<file path="src/rtl/aes_pkg.sv">
// Shared register map constants, CTRL/STATUS bit positions and FSM state type for the AES CSR bank.
package aes_pkg;

    localparam int unsigned CTRL_ADDR   = 0;
    localparam int unsigned STATUS_ADDR = 1;
    localparam int unsigned KEY_BASE    = 2;

    localparam int unsigned CTRL_START  = 0;
    localparam int unsigned CTRL_MODE   = 1;
    localparam int unsigned CTRL_IRQ_EN = 2;

    localparam int unsigned STAT_BUSY   = 0;
    localparam int unsigned STAT_DONE   = 1;
    localparam int unsigned STAT_ERR    = 2;

    typedef enum logic {
        IDLE = 1'b0,
        BUSY = 1'b1
    } state_t;

endpackage

</file>
<file path="src/rtl/aes_csr_bank.sv">
// Memory-mapped control/status registers for the AES core: key/block/mode storage,
// start pulse generation, busy/done tracking and result capture.
module aes_csr_bank
    import aes_pkg::*;
#(
    parameter int unsigned DATA_W    = 32,
    parameter int unsigned KEY_WORDS = 4,
    parameter int unsigned BLK_WORDS = 4,
    parameter int unsigned ADDR_W    = 5
) (
    input  logic                          clk,
    input  logic                          reset,
    input  logic                          chipselect,
    input  logic                          write,
    input  logic                          read,
    input  logic [ADDR_W-1:0]             address,
    input  logic [DATA_W-1:0]             writedata,
    output logic [DATA_W-1:0]             readdata,
    output logic                          irq,
    output logic                          start,
    output logic                          mode,
    output logic [KEY_WORDS*DATA_W-1:0]   key,
    output logic [BLK_WORDS*DATA_W-1:0]   block_in,
    input  logic                          core_done,
    input  logic [BLK_WORDS*DATA_W-1:0]   core_result
);

    localparam int unsigned DIN_BASE  = KEY_BASE + KEY_WORDS;
    localparam int unsigned DOUT_BASE = DIN_BASE + BLK_WORDS;

    state_t                        state;
    state_t                        state_d;
    logic                          start_d;
    logic                          irq_en;
    logic                          done;
    logic                          err;
    logic [BLK_WORDS*DATA_W-1:0]   dout;

    logic                          wr_c;
    logic                          rd_c;
    logic                          busy_c;
    logic                          ctrl_wr_c;
    logic                          status_wr_c;
    logic                          blocked_wr_c;
    logic [KEY_WORDS-1:0]          key_sel_c;
    logic [BLK_WORDS-1:0]          din_sel_c;
    logic [BLK_WORDS-1:0]          dout_sel_c;
    logic [DATA_W-1:0]             rd_word_c;

    // Address decode: one select bit per word of each array
    always_comb begin
        wr_c        = chipselect & write;
        rd_c        = chipselect & read;
        busy_c      = (state == BUSY);
        ctrl_wr_c   = wr_c && (address == ADDR_W'(CTRL_ADDR));
        status_wr_c = wr_c && (address == ADDR_W'(STATUS_ADDR));
        key_sel_c   = '0;
        din_sel_c   = '0;
        dout_sel_c  = '0;
        for (int unsigned i = 0; i < KEY_WORDS; i++) begin
            key_sel_c[i] = (address == ADDR_W'(KEY_BASE + i));
        end
        for (int unsigned i = 0; i < BLK_WORDS; i++) begin
            din_sel_c[i]  = (address == ADDR_W'(DIN_BASE + i));
            dout_sel_c[i] = (address == ADDR_W'(DOUT_BASE + i));
        end
        blocked_wr_c = busy_c && (ctrl_wr_c || (wr_c && ((|key_sel_c) || (|din_sel_c))));
    end

    // Next state and start pulse
    always_comb begin
        state_d = state;
        start_d = 1'b0;
        case (state)
            IDLE: begin
                if (ctrl_wr_c && writedata[CTRL_START]) begin
                    start_d = 1'b1;
                    state_d = BUSY;
                end
            end
            BUSY: begin
                if (core_done) begin
                    state_d = IDLE;
                end
            end
            default: state_d = IDLE;
        endcase
    end

    always_ff @(posedge clk) begin
        if (reset) begin
            state <= IDLE;
            start <= 1'b0;
        end else begin
            state <= state_d;
            start <= start_d;
        end
    end

    // Read mux; START is write-only and unmapped words read as zero
    always_comb begin
        rd_word_c = '0;
        if (address == ADDR_W'(CTRL_ADDR)) begin
            rd_word_c[CTRL_MODE]   = mode;
            rd_word_c[CTRL_IRQ_EN] = irq_en;
        end
        if (address == ADDR_W'(STATUS_ADDR)) begin
            rd_word_c[STAT_BUSY] = busy_c;
            rd_word_c[STAT_DONE] = done;
            rd_word_c[STAT_ERR]  = err;
        end
        for (int unsigned i = 0; i < KEY_WORDS; i++) begin
            if (key_sel_c[i]) rd_word_c = key[i*DATA_W +: DATA_W];
        end
        for (int unsigned i = 0; i < BLK_WORDS; i++) begin
            if (din_sel_c[i])  rd_word_c = block_in[i*DATA_W +: DATA_W];
            if (dout_sel_c[i]) rd_word_c = dout[i*DATA_W +: DATA_W];
        end
    end

    // Host-writable configuration, frozen while the core is busy
    always_ff @(posedge clk) begin
        if (reset) begin
            mode     <= 1'b0;
            irq_en   <= 1'b0;
            key      <= '0;
            block_in <= '0;
        end else if (!busy_c && wr_c) begin
            if (ctrl_wr_c) begin
                mode   <= writedata[CTRL_MODE];
                irq_en <= writedata[CTRL_IRQ_EN];
            end
            for (int unsigned i = 0; i < KEY_WORDS; i++) begin
                if (key_sel_c[i]) key[i*DATA_W +: DATA_W] <= writedata;
            end
            for (int unsigned i = 0; i < BLK_WORDS; i++) begin
                if (din_sel_c[i]) block_in[i*DATA_W +: DATA_W] <= writedata;
            end
        end
    end

    // Status flags, result capture, read data and interrupt; a completion beats a DONE clear
    always_ff @(posedge clk) begin
        if (reset) begin
            done     <= 1'b0;
            err      <= 1'b0;
            dout     <= '0;
            readdata <= '0;
            irq      <= 1'b0;
        end else begin
            if (busy_c && core_done) begin
                done <= 1'b1;
                dout <= core_result;
            end else if (status_wr_c && writedata[STAT_DONE]) begin
                done <= 1'b0;
            end
            if (blocked_wr_c) begin
                err <= 1'b1;
            end else if (status_wr_c && writedata[STAT_ERR]) begin
                err <= 1'b0;
            end
            if (rd_c) begin
                readdata <= rd_word_c;
            end
            irq <= done & irq_en;
        end
    end

endmodule

</file>
<file path="config.mk">
export PLATFORM = asap7
export DESIGN_NAME = aes_csr_bank
export DESIGN_NICKNAME = d
export VERILOG_FILES = /design/src/rtl/aes_pkg.sv /design/src/rtl/aes_csr_bank.sv
export SDC_FILE = /design/constraint.sdc
export NUM_CORES = 1
export LEC_CHECK = 0
export BUFFER_PORTS_ARGS = -buffer_cell BUFx2_ASAP7_75t_R
export CAP_MARGIN = 5
export CORE_MARGIN = 1.2
export CORE_UTILIZATION = 29
export CORNER = WC
export CTS_CLUSTER_DIAMETER = 40
export DETAILED_ROUTE_END_ITERATION = 6
export GPL_ROUTABILITY_DRIVEN = 0
export PLACE_DENSITY_LB_ADDON = 0.1
export SLEW_MARGIN = 20
export SYNTH_ARGS = -nofsm -noshare
export SYNTH_HDL_FRONTEND = slang
export SYNTH_SLANG_ARGS = --single-unit
</file>
<file path="constraint.sdc">
# times in ps, capacitances in fF
create_clock -name clk -period 618 [get_ports clk]
set_clock_uncertainty 5 [all_clocks]
set_input_delay 154.5 -clock clk [delete_from_list [all_inputs] [get_ports clk]]
set_output_delay 154.5 -clock clk [all_outputs]
set_load 2 [all_outputs]
</file>
Word level (Yosys, flattened, before mapping)
Cells that the tools add are included.
- bitwise gates (word level): 4
- eq/ne operators: 13
- reduce and logical (&&, ||, !) cells: 27
- muxes and demuxes: 21
- operators with widths (kind ; number):
    two-way mux 32 bit ; 12
    equality test 5 x 4 -> 1 bit, second input constant ; 6
    equality test 5 x 3 -> 1 bit, second input constant ; 4
    AND reduction 2 bit ; 9
    equality test 5 x 2 -> 1 bit, second input constant ; 2
    logical AND 1 bit ; 9
    OR reduction 4 bit ; 2
    two-way mux 1 bit ; 6
    equality test 5 x 1 -> 1 bit, second input constant ; 1
    zero test 5 bit ; 1
    nonzero test 2 bit ; 2
    AND 1 bit ; 3
    two-way mux 3 bit ; 1
    logical OR 1 bit ; 2
    two-way mux 2 bit ; 1
    case mux 1 bit (2 select lines) ; 1
    OR reduction 2 bit ; 1
    zero test 1 bit ; 1
    inverter 1 bit ; 1
- logic and storage cells: 82
- output and inout bits: 291
- register bits: 423

Logic depth before layout (Yosys ltp)
Gate-level depths: netlist of run 1.
- depth after elaboration: 15
- gate-level depth with buffers: 10
- gate-level depth less buffers: 5

Worst setup path before layout of run 1
OpenSTA, ideal clock, no wires.
- path kind: input-to-reg
- start point: in address[2]
- end point: reg key[4]
- setup time: 27.3 ps
- data required time: 585.7 ps
- arrival time: 487.8 ps
- stages on the path: 9
- path buffers: 4
- setup slack: 97.9 ps
- cells stage by stage: BUFx6f > OR2x2 > OR4x1 > OR2x2 > BUFx12f > BUFx12f > NAND2x1 > OA211x2 > BUFx3
- cells in the longest elaborated chain, start to end: 2
- RTL lines (element ; RTL line ; text):
    from (decl) ; aes_csr_bank.sv:16 ; input logic [ADDR_W-1:0] address,
    equality test 5 x 2 -> 1 bit ; aes_csr_bank.sv:61 ; key_sel_c[i] = (address == ADDR_W'(KEY_BASE + i));
    AND reduction 2 bit (no source line) ; - ;
    to (signal, indexed assignment) ; aes_csr_bank.sv:134 ; if (key_sel_c[i]) key[i*DATA_W +: DATA_W] <= writedata;
    to (decl) ; aes_csr_bank.sv:22 ; output logic [KEY_WORDS*DATA_W-1:0] key,
No other way between the ends.
A chain may end at the register's enable or synchronous reset.

Worst setup path after layout of run 1
- start point: reg state (netlist: busy_c)
- end point: reg block_in[10]
- cells in the longest elaborated chain, start to end: 3
- RTL lines (element ; RTL line ; text):
    from (decl) ; aes_csr_bank.sv:31 ; state_t state;
    from (signal assigned) ; aes_csr_bank.sv:95 ; state <= state_d;
    zero test 1 bit ; aes_csr_bank.sv:128 ; end else if (!busy_c && wr_c) begin
    logical AND 1 bit ; aes_csr_bank.sv:128 ;
    AND reduction 2 bit (no source line) ; - ;
    to (signal, indexed assignment) ; aes_csr_bank.sv:137 ; if (din_sel_c[i]) block_in[i*DATA_W +: DATA_W] <= writedata;
    to (decl) ; aes_csr_bank.sv:23 ; output logic [BLK_WORDS*DATA_W-1:0] block_in,
No other way between the ends.

==> results of run 1 <==
## area by class of cell
type / instances / area (um2) / share of cell area
flip-flops and latches: 423 / 123 / 0.380
clock buffers: 41 / 10.2 / 0.0315
multi-input cells: 1155 / 127 / 0.391
repair buffers: 537 / 41.4 / 0.127
inverters: 304 / 13.3 / 0.0411
clock inverters: 8 / 0.714 / 0.00220
well taps: 301 / 8.78 / 0.0270
## flip-flops by register name, indices dropped and copies added, names as in the netlist
signal	flops
irq_en	1
key	128
readdata	32
done	1
start	1
block_in	128
mode	1
busy_c	1
dout	128
irq	1
err	1
## stage by stage
step	worst slack [ps]	cells	power, uW	cell area (um2)
floorplan	97.9	2455	726	310
global placement	25.6	2719	761	314
detailed placement	32.0	2719	761	314
CTS	106	2768	1260	325
global route	90.0	2769	1290	325
finish	107	2769	1260	325
## synth_stat cells (all sizes together) (10+ instances only)
cell,number
OAI22,16
AOI221,27
OR3,14
AO21,10
OR4,14
AND3,53
OA21,37
OA211,389
OR2,22
BUF,573
DFFHQN,423
OA222,23
INV,304
OA22,116
NAND2,396
## routing by layer
metal | wire length (um) | share of wire
M6 | 0 | 0
M5 | 328 | 0.031
M7 | 0 | 0
M4 | 792 | 0.074
M2 | 4670 | 0.44
M3 | 4880 | 0.46
## cell families (layout without fill, tap and decap cells)
logic type,Yosys count,after routing,synth area share
buf+inv,877,890,0.192
compound gates,628,628,0.259
simple gates,527,527,0.151
flops,423,423,0.398
## worst max path at each step
stage	startpoint	endpoint	slack (ps)	depth (start not counted)
6_report	busy_c$_SDFF_PP0_	block_in[10]$_SDFFE_PP0P_	107	6
5_1_grt	busy_c$_SDFF_PP0_	block_in[14]$_SDFFE_PP0P_	90	6
4_1_cts	busy_c$_SDFF_PP0_	block_in[10]$_SDFFE_PP0P_	106	6
3_5_place_dp	chipselect	block_in[18]$_SDFFE_PP0P_	32	7
3_3_place_gp	chipselect	block_in[15]$_SDFFE_PP0P_	26	7
2_1_floorplan	address[2]	key[4]$_SDFFE_PP0P_	98	9
## worst max-delay path: cells and delay by family, from the launching register on
family	cells	cell delay, ps
AO/OA/AOI/OAI	1	44
buffers and inverters	2	119
flip-flops	1	101
AND/OR/NAND/NOR	3	187
## power by group through the flow
stage	registers [uW]	clock network [uW]	logic [uW]
floorplan	675	0	51.8
global placement	676	0	84.8
detailed placement	676	0	85.0
CTS	655	522	85.3
global route	654	542	89.0
finish	654	517	84.3
==> impl_metrics.tcl, run 1 <==
set metrics [dict create \
    outcome "finished clean" \
    fmax_ghz 1.96 \
    critPathKind "flop to flop" \
    p_sw_frac 0.235 \
    hp-start "core_done" \
    crit_chain "INVx1 > OR2x2 > OR5x1 > BUFx5 > NAND2x1 > OA211x2" \
    num_io_pins 462 \
    die_area_um2 1230 \
    p_comb_frac 0.067 \
    ir_worst_vdd_mv 3.30 \
    hold_viol_final 0 \
    layout.nets 2619 \
    initial_core_util 0.293 \
    yosys_register_bits 423 \
    post_synth.cell_area_avg_um2 0.126 \
    r2r-end "block_in[10]$_SDFFE_PP0P_" \
    cts_hold_buf 0 \
    r2r_cells 6 \
    reg2reg_from "busy_c$_SDFF_PP0_" \
    cp_max_fo 44 \
    p_int_uw 956 \
    dr.pass1.iters 4 \
    grtUsageTotal 0.0989 \
    whs_endpoint "busy_c$_SDFF_PP0_" \
    cts.sinks 423 \
    cts_buffers 27 \
    grt_util_m2 0.246 \
    postCtsSetupBuffers 0 \
    synth_top_cell_by_area "DFFHQNx1" \
    grt_pass1_wl_mm 14.5 \
    final.setup.tns_ps 0 \
    grt_max_degree 71 \
    layout_common_cells "496 x BUFx2, 423 x DFFHQNx1, 396 x NAND2x1" \
    setup_viol 0 \
    p_leak_uw 4.74 \
    crit_path_end_kind "flop" \
    cts_tree "done" \
    cts_htree_levels 1 \
    grt_pass1_vias 19700 \
    whs_path_depth 3 \
    chipHeight_um 35.1 \
    period_minus_slack_ps 511 \
    wl_mm 10.7 \
    yosys.cell_types.count 31 \
    reg2reg_slack_ps 107 \
    max_stage_delay_ps 101 \
    pwr-share-clk 0.412 \
    die_w_um 35.1 \
    timing.hold.ws_ps 48.9 \
    row_count 120 \
    synth_cells 2455 \
    worst_pin_slew_ps 183 \
    grt_busiest_layer "M2" \
    drc 0 \
    crit_required_ps 726 \
    syn_area_um2 310 \
    hp-class "input pin to flop" \
    drt_iter0_markers 531 \
    drv_cap 0 \
    fin_util 0.307 \
    drive_above_1_share 0.480 \
    clk_pin_slew_ps 23 \
    area_growth_pct 4.75 \
    diodes 0 \
    seqPwrFrac 0.521 \
    place_hpwl_mm 7.52 \
    clock_latency_ps 144 \
    via_per_inst 8.08 \
    clock_path_buffers 3 \
    rsz0062_at_grt "no" \
    synth_top_area_frac 0.398 \
    switchingPower_uw 295 \
    cts_root_buf "BUFx8" \
    m4_usage 0.0252 \
    nFillCells 4975 \
    cts_resized 0 \
    cp_slowest_cell "DFFHQNx1" \
    globalRoutem3Util 0.193 \
    wl_per_cell_um 3.85 \
    ys_warn_count 1 \
    powerDensity_nw_per_um2 3860 \
    timing.slew.headroom 0.429 \
    grt-ovfl-total 0 \
    slew_viol_final 0 \
    portBuffers 461 \
    crit_arrival_ps 618 \
    synthTopCellsByArea "DFFHQNx1 40%, OA211x2 15%, NAND2x1 11%, BUFx2 9.8%, OA22x2 5.5%" \
    layout.cells.most_common "BUFx2" \
    ant_nets 0 \
    synthFlopType "DFFHQNx1" \
    synth_nets 2626 \
    core-area_um2 1060 \
    yosysSeqAreaShare 0.398 \
    vias 22400 \
    async_flop_share 0 \
    start_kind "flop" \
    fin_crit_sh 0.826 \
]
(Power assumes the default switching activity.)
==> run 2: changes to the inputs <==
==> constraint.sdc (replaced) <==
# times in ps, capacitances in fF
create_clock -name clk -period 445 [get_ports clk]
set_clock_uncertainty 5 [all_clocks]
set_input_delay 111.25 -clock clk [delete_from_list [all_inputs] [get_ports clk]]
set_output_delay 111.25 -clock clk [all_outputs]
set_load 2 [all_outputs]
==> run 2 against run 1 <==
Global-route usage is essentially flat. Sequential share of layout area shrank 1.3 points. Clock-buffer cell count shrank 3. First-iteration DRC count shrank 16%. Die area is the same. Cell area grew 3.6%. Sequential power grew 39%. Register-to-register slack lost 85 ps. Power grew 39%. Critical endpoint is now block_in[70]. Largest cell class unchanged. Largest power group unchanged.
==> impl_metrics.tcl, run 2 (synthesis results as in run 1) <==
set metrics [dict create \
    grt-ovfl-total 0 \
    ir_worst_vdd_mv 3.48 \
    critPathKind "flop to output pin" \
    fmax_ghz 2.32 \
    cts_buffers 27 \
    diodes 0 \
    layout.nets 2734 \
    initial_core_util 0.293 \
    cp_max_fo 3 \
    die_w_um 35.1 \
    hp-start "core_result[58]" \
    crit_start "block_in[70]$_SDFFE_PP0P_" \
    reg2reg_slack_ps 22 \
    vias 22800 \
    hp-class "input pin to flop" \
    worst_pin_slew_ps 150 \
    pwr-share-clk 0.410 \
    p_int_uw 1330 \
    ant_nets 0 \
    wl_per_cell_um 3.71 \
    crit_arrival_ps 315 \
    r2r-end "block_in[8]$_SDFFE_PP0P_" \
    grtUsageTotal 0.0993 \
    rsz0062_at_grt "yes" \
    switchingPower_uw 412 \
    clk_pin_slew_ps 25 \
    max_stage_delay_ps 101 \
    r2r_cells 6 \
    cts_htree_levels 1 \
    num_io_pins 462 \
    setup_viol 0 \
    drc 0 \
    die_area_um2 1230 \
    crit_path_end_kind "output pin" \
    powerDensity_nw_per_um2 5200 \
    cts_root_buf "BUFx8" \
    grt_pass1_wl_mm 14.6 \
    core-area_um2 1060 \
    start_kind "flop" \
    timing.hold.ws_ps 11.4 \
    layout.cells.non_filler 2884 \
    cp_slowest_cell "DFFHQNx1" \
    area_growth_pct 8.49 \
    largestRegisters "block_in (128), dout (128), key (128)" \
    via_per_inst 7.92 \
    place_hpwl_mm 7.73 \
    drt_iter0_markers 448 \
    row_count 120 \
    period_minus_slack_ps 431 \
    seqPwrFrac 0.519 \
    placed_cell_area_um2 321 \
    drv_cap 0 \
    grt_pass1_vias 20200 \
    layout_common_cells "578 x BUFx2, 423 x DFFHQNx1, 389 x OA211x2" \
    grt_max_degree 58 \
    slew_viol_final 0 \
    layout.cells.most_common "BUFx2" \
    crit_chain "INVx1 > BUFx2" \
    cts.sinks 423 \
    cts_tree "done" \
    reg2reg_from "busy_c$_SDFF_PP0_" \
    timing.slew.headroom 0.531 \
    clock_latency_ps 147 \
    portBuffers 461 \
    p_sw_frac 0.235 \
    fin_crit_sh 0.968 \
    hold_viol_final 0 \
    outcome "finished clean" \
    wl_mm 10.7 \
    crit_required_ps 329 \
    dr.pass1.iters 4 \
    dp.cells 2776 \
    p_comb_frac 0.071 \
    p_leak_uw 5.00 \
    drive_above_1_share 0.515 \
    clock_path_buffers 3 \
    chipHeight_um 35.1 \
    cp-endpoint "block_in[70]" \
    final_area_um2 336 \
]
==> run 2: what timing repair did <==
| item | 4_1_cts | 5_1_grt |
|---|---|---|
| hold endpoints to repair | 4 | 17 |
| gates resized for setup | 1 | 6 |
| hold buffers | 4 | 17 |
| setup buffers | 8 | 30 |
| setup endpoints to repair | 9 | 38 |
==> run 2: worst min path at each step <==
stage                                           end  cells after the start
after floorplan            readdata[0]$_SDFFE_PP0P_                      1
after detailed placement  readdata[11]$_SDFFE_PP0P_                      1
final                         dout[58]$_SDFFE_PP0P_                      2
after global routing          dout[52]$_SDFFE_PP0P_                      2
after global placement    readdata[29]$_SDFFE_PP0P_                      1
after CTS                     dout[87]$_SDFFE_PP0P_                      2
==> run 2: area by class of cell <==
| cell class | instances | area, um2 |
|---|---|---|
| clock buffers | 38 | 10.1 |
| clock inverters | 11 | 0.948 |
| fillers | 5097 | 720 |
| well taps | 301 | 8.78 |
| inverters | 304 | 13.4 |
| repair buffers | 652 | 51.2 |
| flip-flops and latches | 423 | 123 |
| multi-input cells | 1155 | 129 |
==> run 2: per-layer routing <==
metal | up-vias | wire length, um | global-route usage | share of wire
M7 | - | 0 | 0 | 0
M6 | 0 | 0 | 0 | 0
M5 | 0 | 373 | 0.0201 | 0.035
M4 | 314 | 804 | 0.0274 | 0.075
M3 | 1351 | 5000 | 0.198 | 0.47
M2 | 13000 | 4520 | 0.238 | 0.42
M1 | 8133 | - | - | -
==> run 2: per-stage QoR <==
stage          setup slack [ps]  total power [uW]  TNS [ps]   util
6_report                   14.2              1750         0  0.318
5_1_grt                  -0.119              1800    -0.119  0.318
4_1_cts                   0.339              1760         0  0.315
3_5_place_dp              -70.1              1060    -10867  0.304
3_3_place_gp              -71.8              1060    -10396  0.304
2_1_floorplan             -26.3              1010     -2388      -
==> run 2: critical path: cells and delay by family (launching register included) <==
kind	cells	cell delay, ps
flops	1	101
buf+inv	2	72
==> run 2: power by group through the flow <==
stage	Clock, uW	Combinational, uW	Sequential, uW
after floorplan	0	72.0	937
after global placement	0	122	939
after detailed placement	0	122	939
after CTS	729	123	909
after global routing	756	131	908
final	718	125	908
==> run 3: changes to the inputs <==
--- a/config.mk
+++ b/config.mk
@@ -5,7 +5,7 @@
 export SDC_FILE = /design/constraint.sdc
 export NUM_CORES = 1
 export LEC_CHECK = 0
-export BUFFER_PORTS_ARGS = -buffer_cell BUFx2_ASAP7_75t_R
+export BUFFER_PORTS_ARGS = -buffer_cell BUFx3_ASAP7_75t_R
 export CAP_MARGIN = 5
 export CORE_MARGIN = 1.2
 export CORE_UTILIZATION = 29
==> run 3 against run 2 <==
Sequential power is essentially flat. Worst setup slack lost 2.5 ps. Routed wire length grew 1.0%. Hold slack gained 0.35 ps. Non-clock buffer count grew 117. First-iteration DRC count grew 10%. Clock-buffer cell count shrank 2. Via count grew 2.5%. Combinational power grew 19%. Highest routed layer unchanged.
==> impl_metrics.tcl, run 3 (synthesis results as in run 1) <==
set metrics [dict create \
    outcome "finished clean" \
    clock_path_buffers 3 \
    ir_worst_vdd_mv 3.42 \
    cts_buffers 28 \
    period_minus_slack_ps 433 \
    vias 23400 \
    clk_pin_slew_ps 24 \
    largestRegisters "block_in (128), dout (128), key (128)" \
    wl_per_cell_um 3.60 \
    final.setup.tns_ps 0 \
    grt_pass1_vias 21000 \
    hold_viol_final 0 \
    cp_max_fo 3 \
    crit_required_ps 329 \
    diodes 0 \
    grt-ovfl-total 0 \
    core-area_um2 1060 \
    via_per_inst 7.79 \
    fmax_ghz 2.31 \
    crit_arrival_ps 317 \
    cts.sinks 423 \
    cts_htree_levels 1 \
    setup_viol 0 \
    die_area_um2 1230 \
    ant_nets 0 \
    critPathKind "flop to output pin" \
    layout_common_cells "488 x BUFx3, 423 x DFFHQNx1, 389 x OA211x2" \
    grtUsageTotal 0.101 \
    num_io_pins 462 \
    worst_pin_slew_ps 153 \
    area_growth_pct 14.3 \
    grt_max_degree 58 \
    timing.slew.headroom 0.521 \
    start_kind "flop" \
    cts_root_buf "BUFx8" \
    slew_viol_final 0 \
    crit_path_end_kind "output pin" \
    drc 0 \
    fin_util 0.336 \
    initial_core_util 0.293 \
    p_leak_uw 5.56 \
    drive_above_1_share 0.539 \
    powerDensity_nw_per_um2 5280 \
    wl_mm 10.8 \
    cts_tree "done" \
    rsz0062_at_grt "yes" \
    drt_iter0_markers 495 \
    dp.cells 2781 \
    row_count 120 \
    hp-class "input pin to flop" \
    place_hpwl_mm 7.74 \
    portBuffers 461 \
    die_w_um 35.1 \
    layout.cells.most_common "BUFx3" \
    drv_cap 0 \
    chipHeight_um 35.1 \
    layout.cells.non_filler 3004 \
    dr.pass1.iters 4 \
    fin_crit_sh 0.974 \
    clock_latency_ps 147 \
    layout.nets 2852 \
    grt_pass1_wl_mm 14.8 \
]
run 3: layer usage:
layer | routed length (um) | global-route usage | part of all wire | vias to the layer above
M1 | - | - | - | 8371
M2 | 4630 | 0.245 | 0.43 | 13400
M3 | 5090 | 0.203 | 0.47 | 1290
M4 | 704 | 0.0218 | 0.065 | 310
M5 | 375 | 0.0196 | 0.035 | 0
M6 | 0 | 0 | 0 | 0
M7 | 0 | 0 | 0 | -
run 3: path summary, 6_finish.rpt:
check	from	cells after the start	slack [ps]	end
min	core_result[27]	2	12	dout[27]$_SDFFE_PP0P_
max reg2reg	busy_c$_SDFF_PP0_	7	20	block_in[80]$_SDFFE_PP0P_
min reg2reg	readdata[19]$_SDFFE_PP0P_	1	87	readdata[19]$_SDFFE_PP0P_
max	key[125]$_SDFFE_PP0P_	2	12	key[125]
run 3: area by class of cell:
| class | instances | area, um2 |
|---|---|---|
| Clock buffer | 36 | 11.5 |
| Clock inverter | 16 | 2.22 |
| Fill cell | 5117 | 702 |
| Inverter | 304 | 13.5 |
| Multi-Input combinational cell | 1155 | 129 |
| Sequential cell | 423 | 123 |
| Tap cell | 301 | 8.78 |
| Timing Repair Buffer | 769 | 66.6 |
run 3: per-stage QoR:
stage	setup WS [ps]	total power [uW]	hold WS [ps]	cell area (um2)
final	11.8	1870	11.7	355
after CTS	0.428	1880	0.579	352
after floorplan	-26.3	1010	81.0	314
after global routing	-3.99	1920	0.326	355
after detailed placement	-58.1	1070	83.2	328
after global placement	-58.9	1070	85.4	328
run 3: power breakdown:
part / leakage (uW) / internal (uW) / switching (uW)
logic: 4.22 / 72.1 / 72.2
clock network: 0.278 / 454 / 363
registers: 1.07 / 899 / 7.76
total: 5.56 / 1430 / 443
run 3: critical path: stages, from the launching register on:
cell      delay [ps]
DFFHQNx1          99
INVx1             34
BUFx3             37
run 3: what timing repair did:
item | in CTS | in global routing
setup endpoints to repair | 18 | 50
setup buffers | 13 | 32
resized for setup | 5 | 9
hold endpoints to repair | 123 | 3
hold buffers | 123 | 3
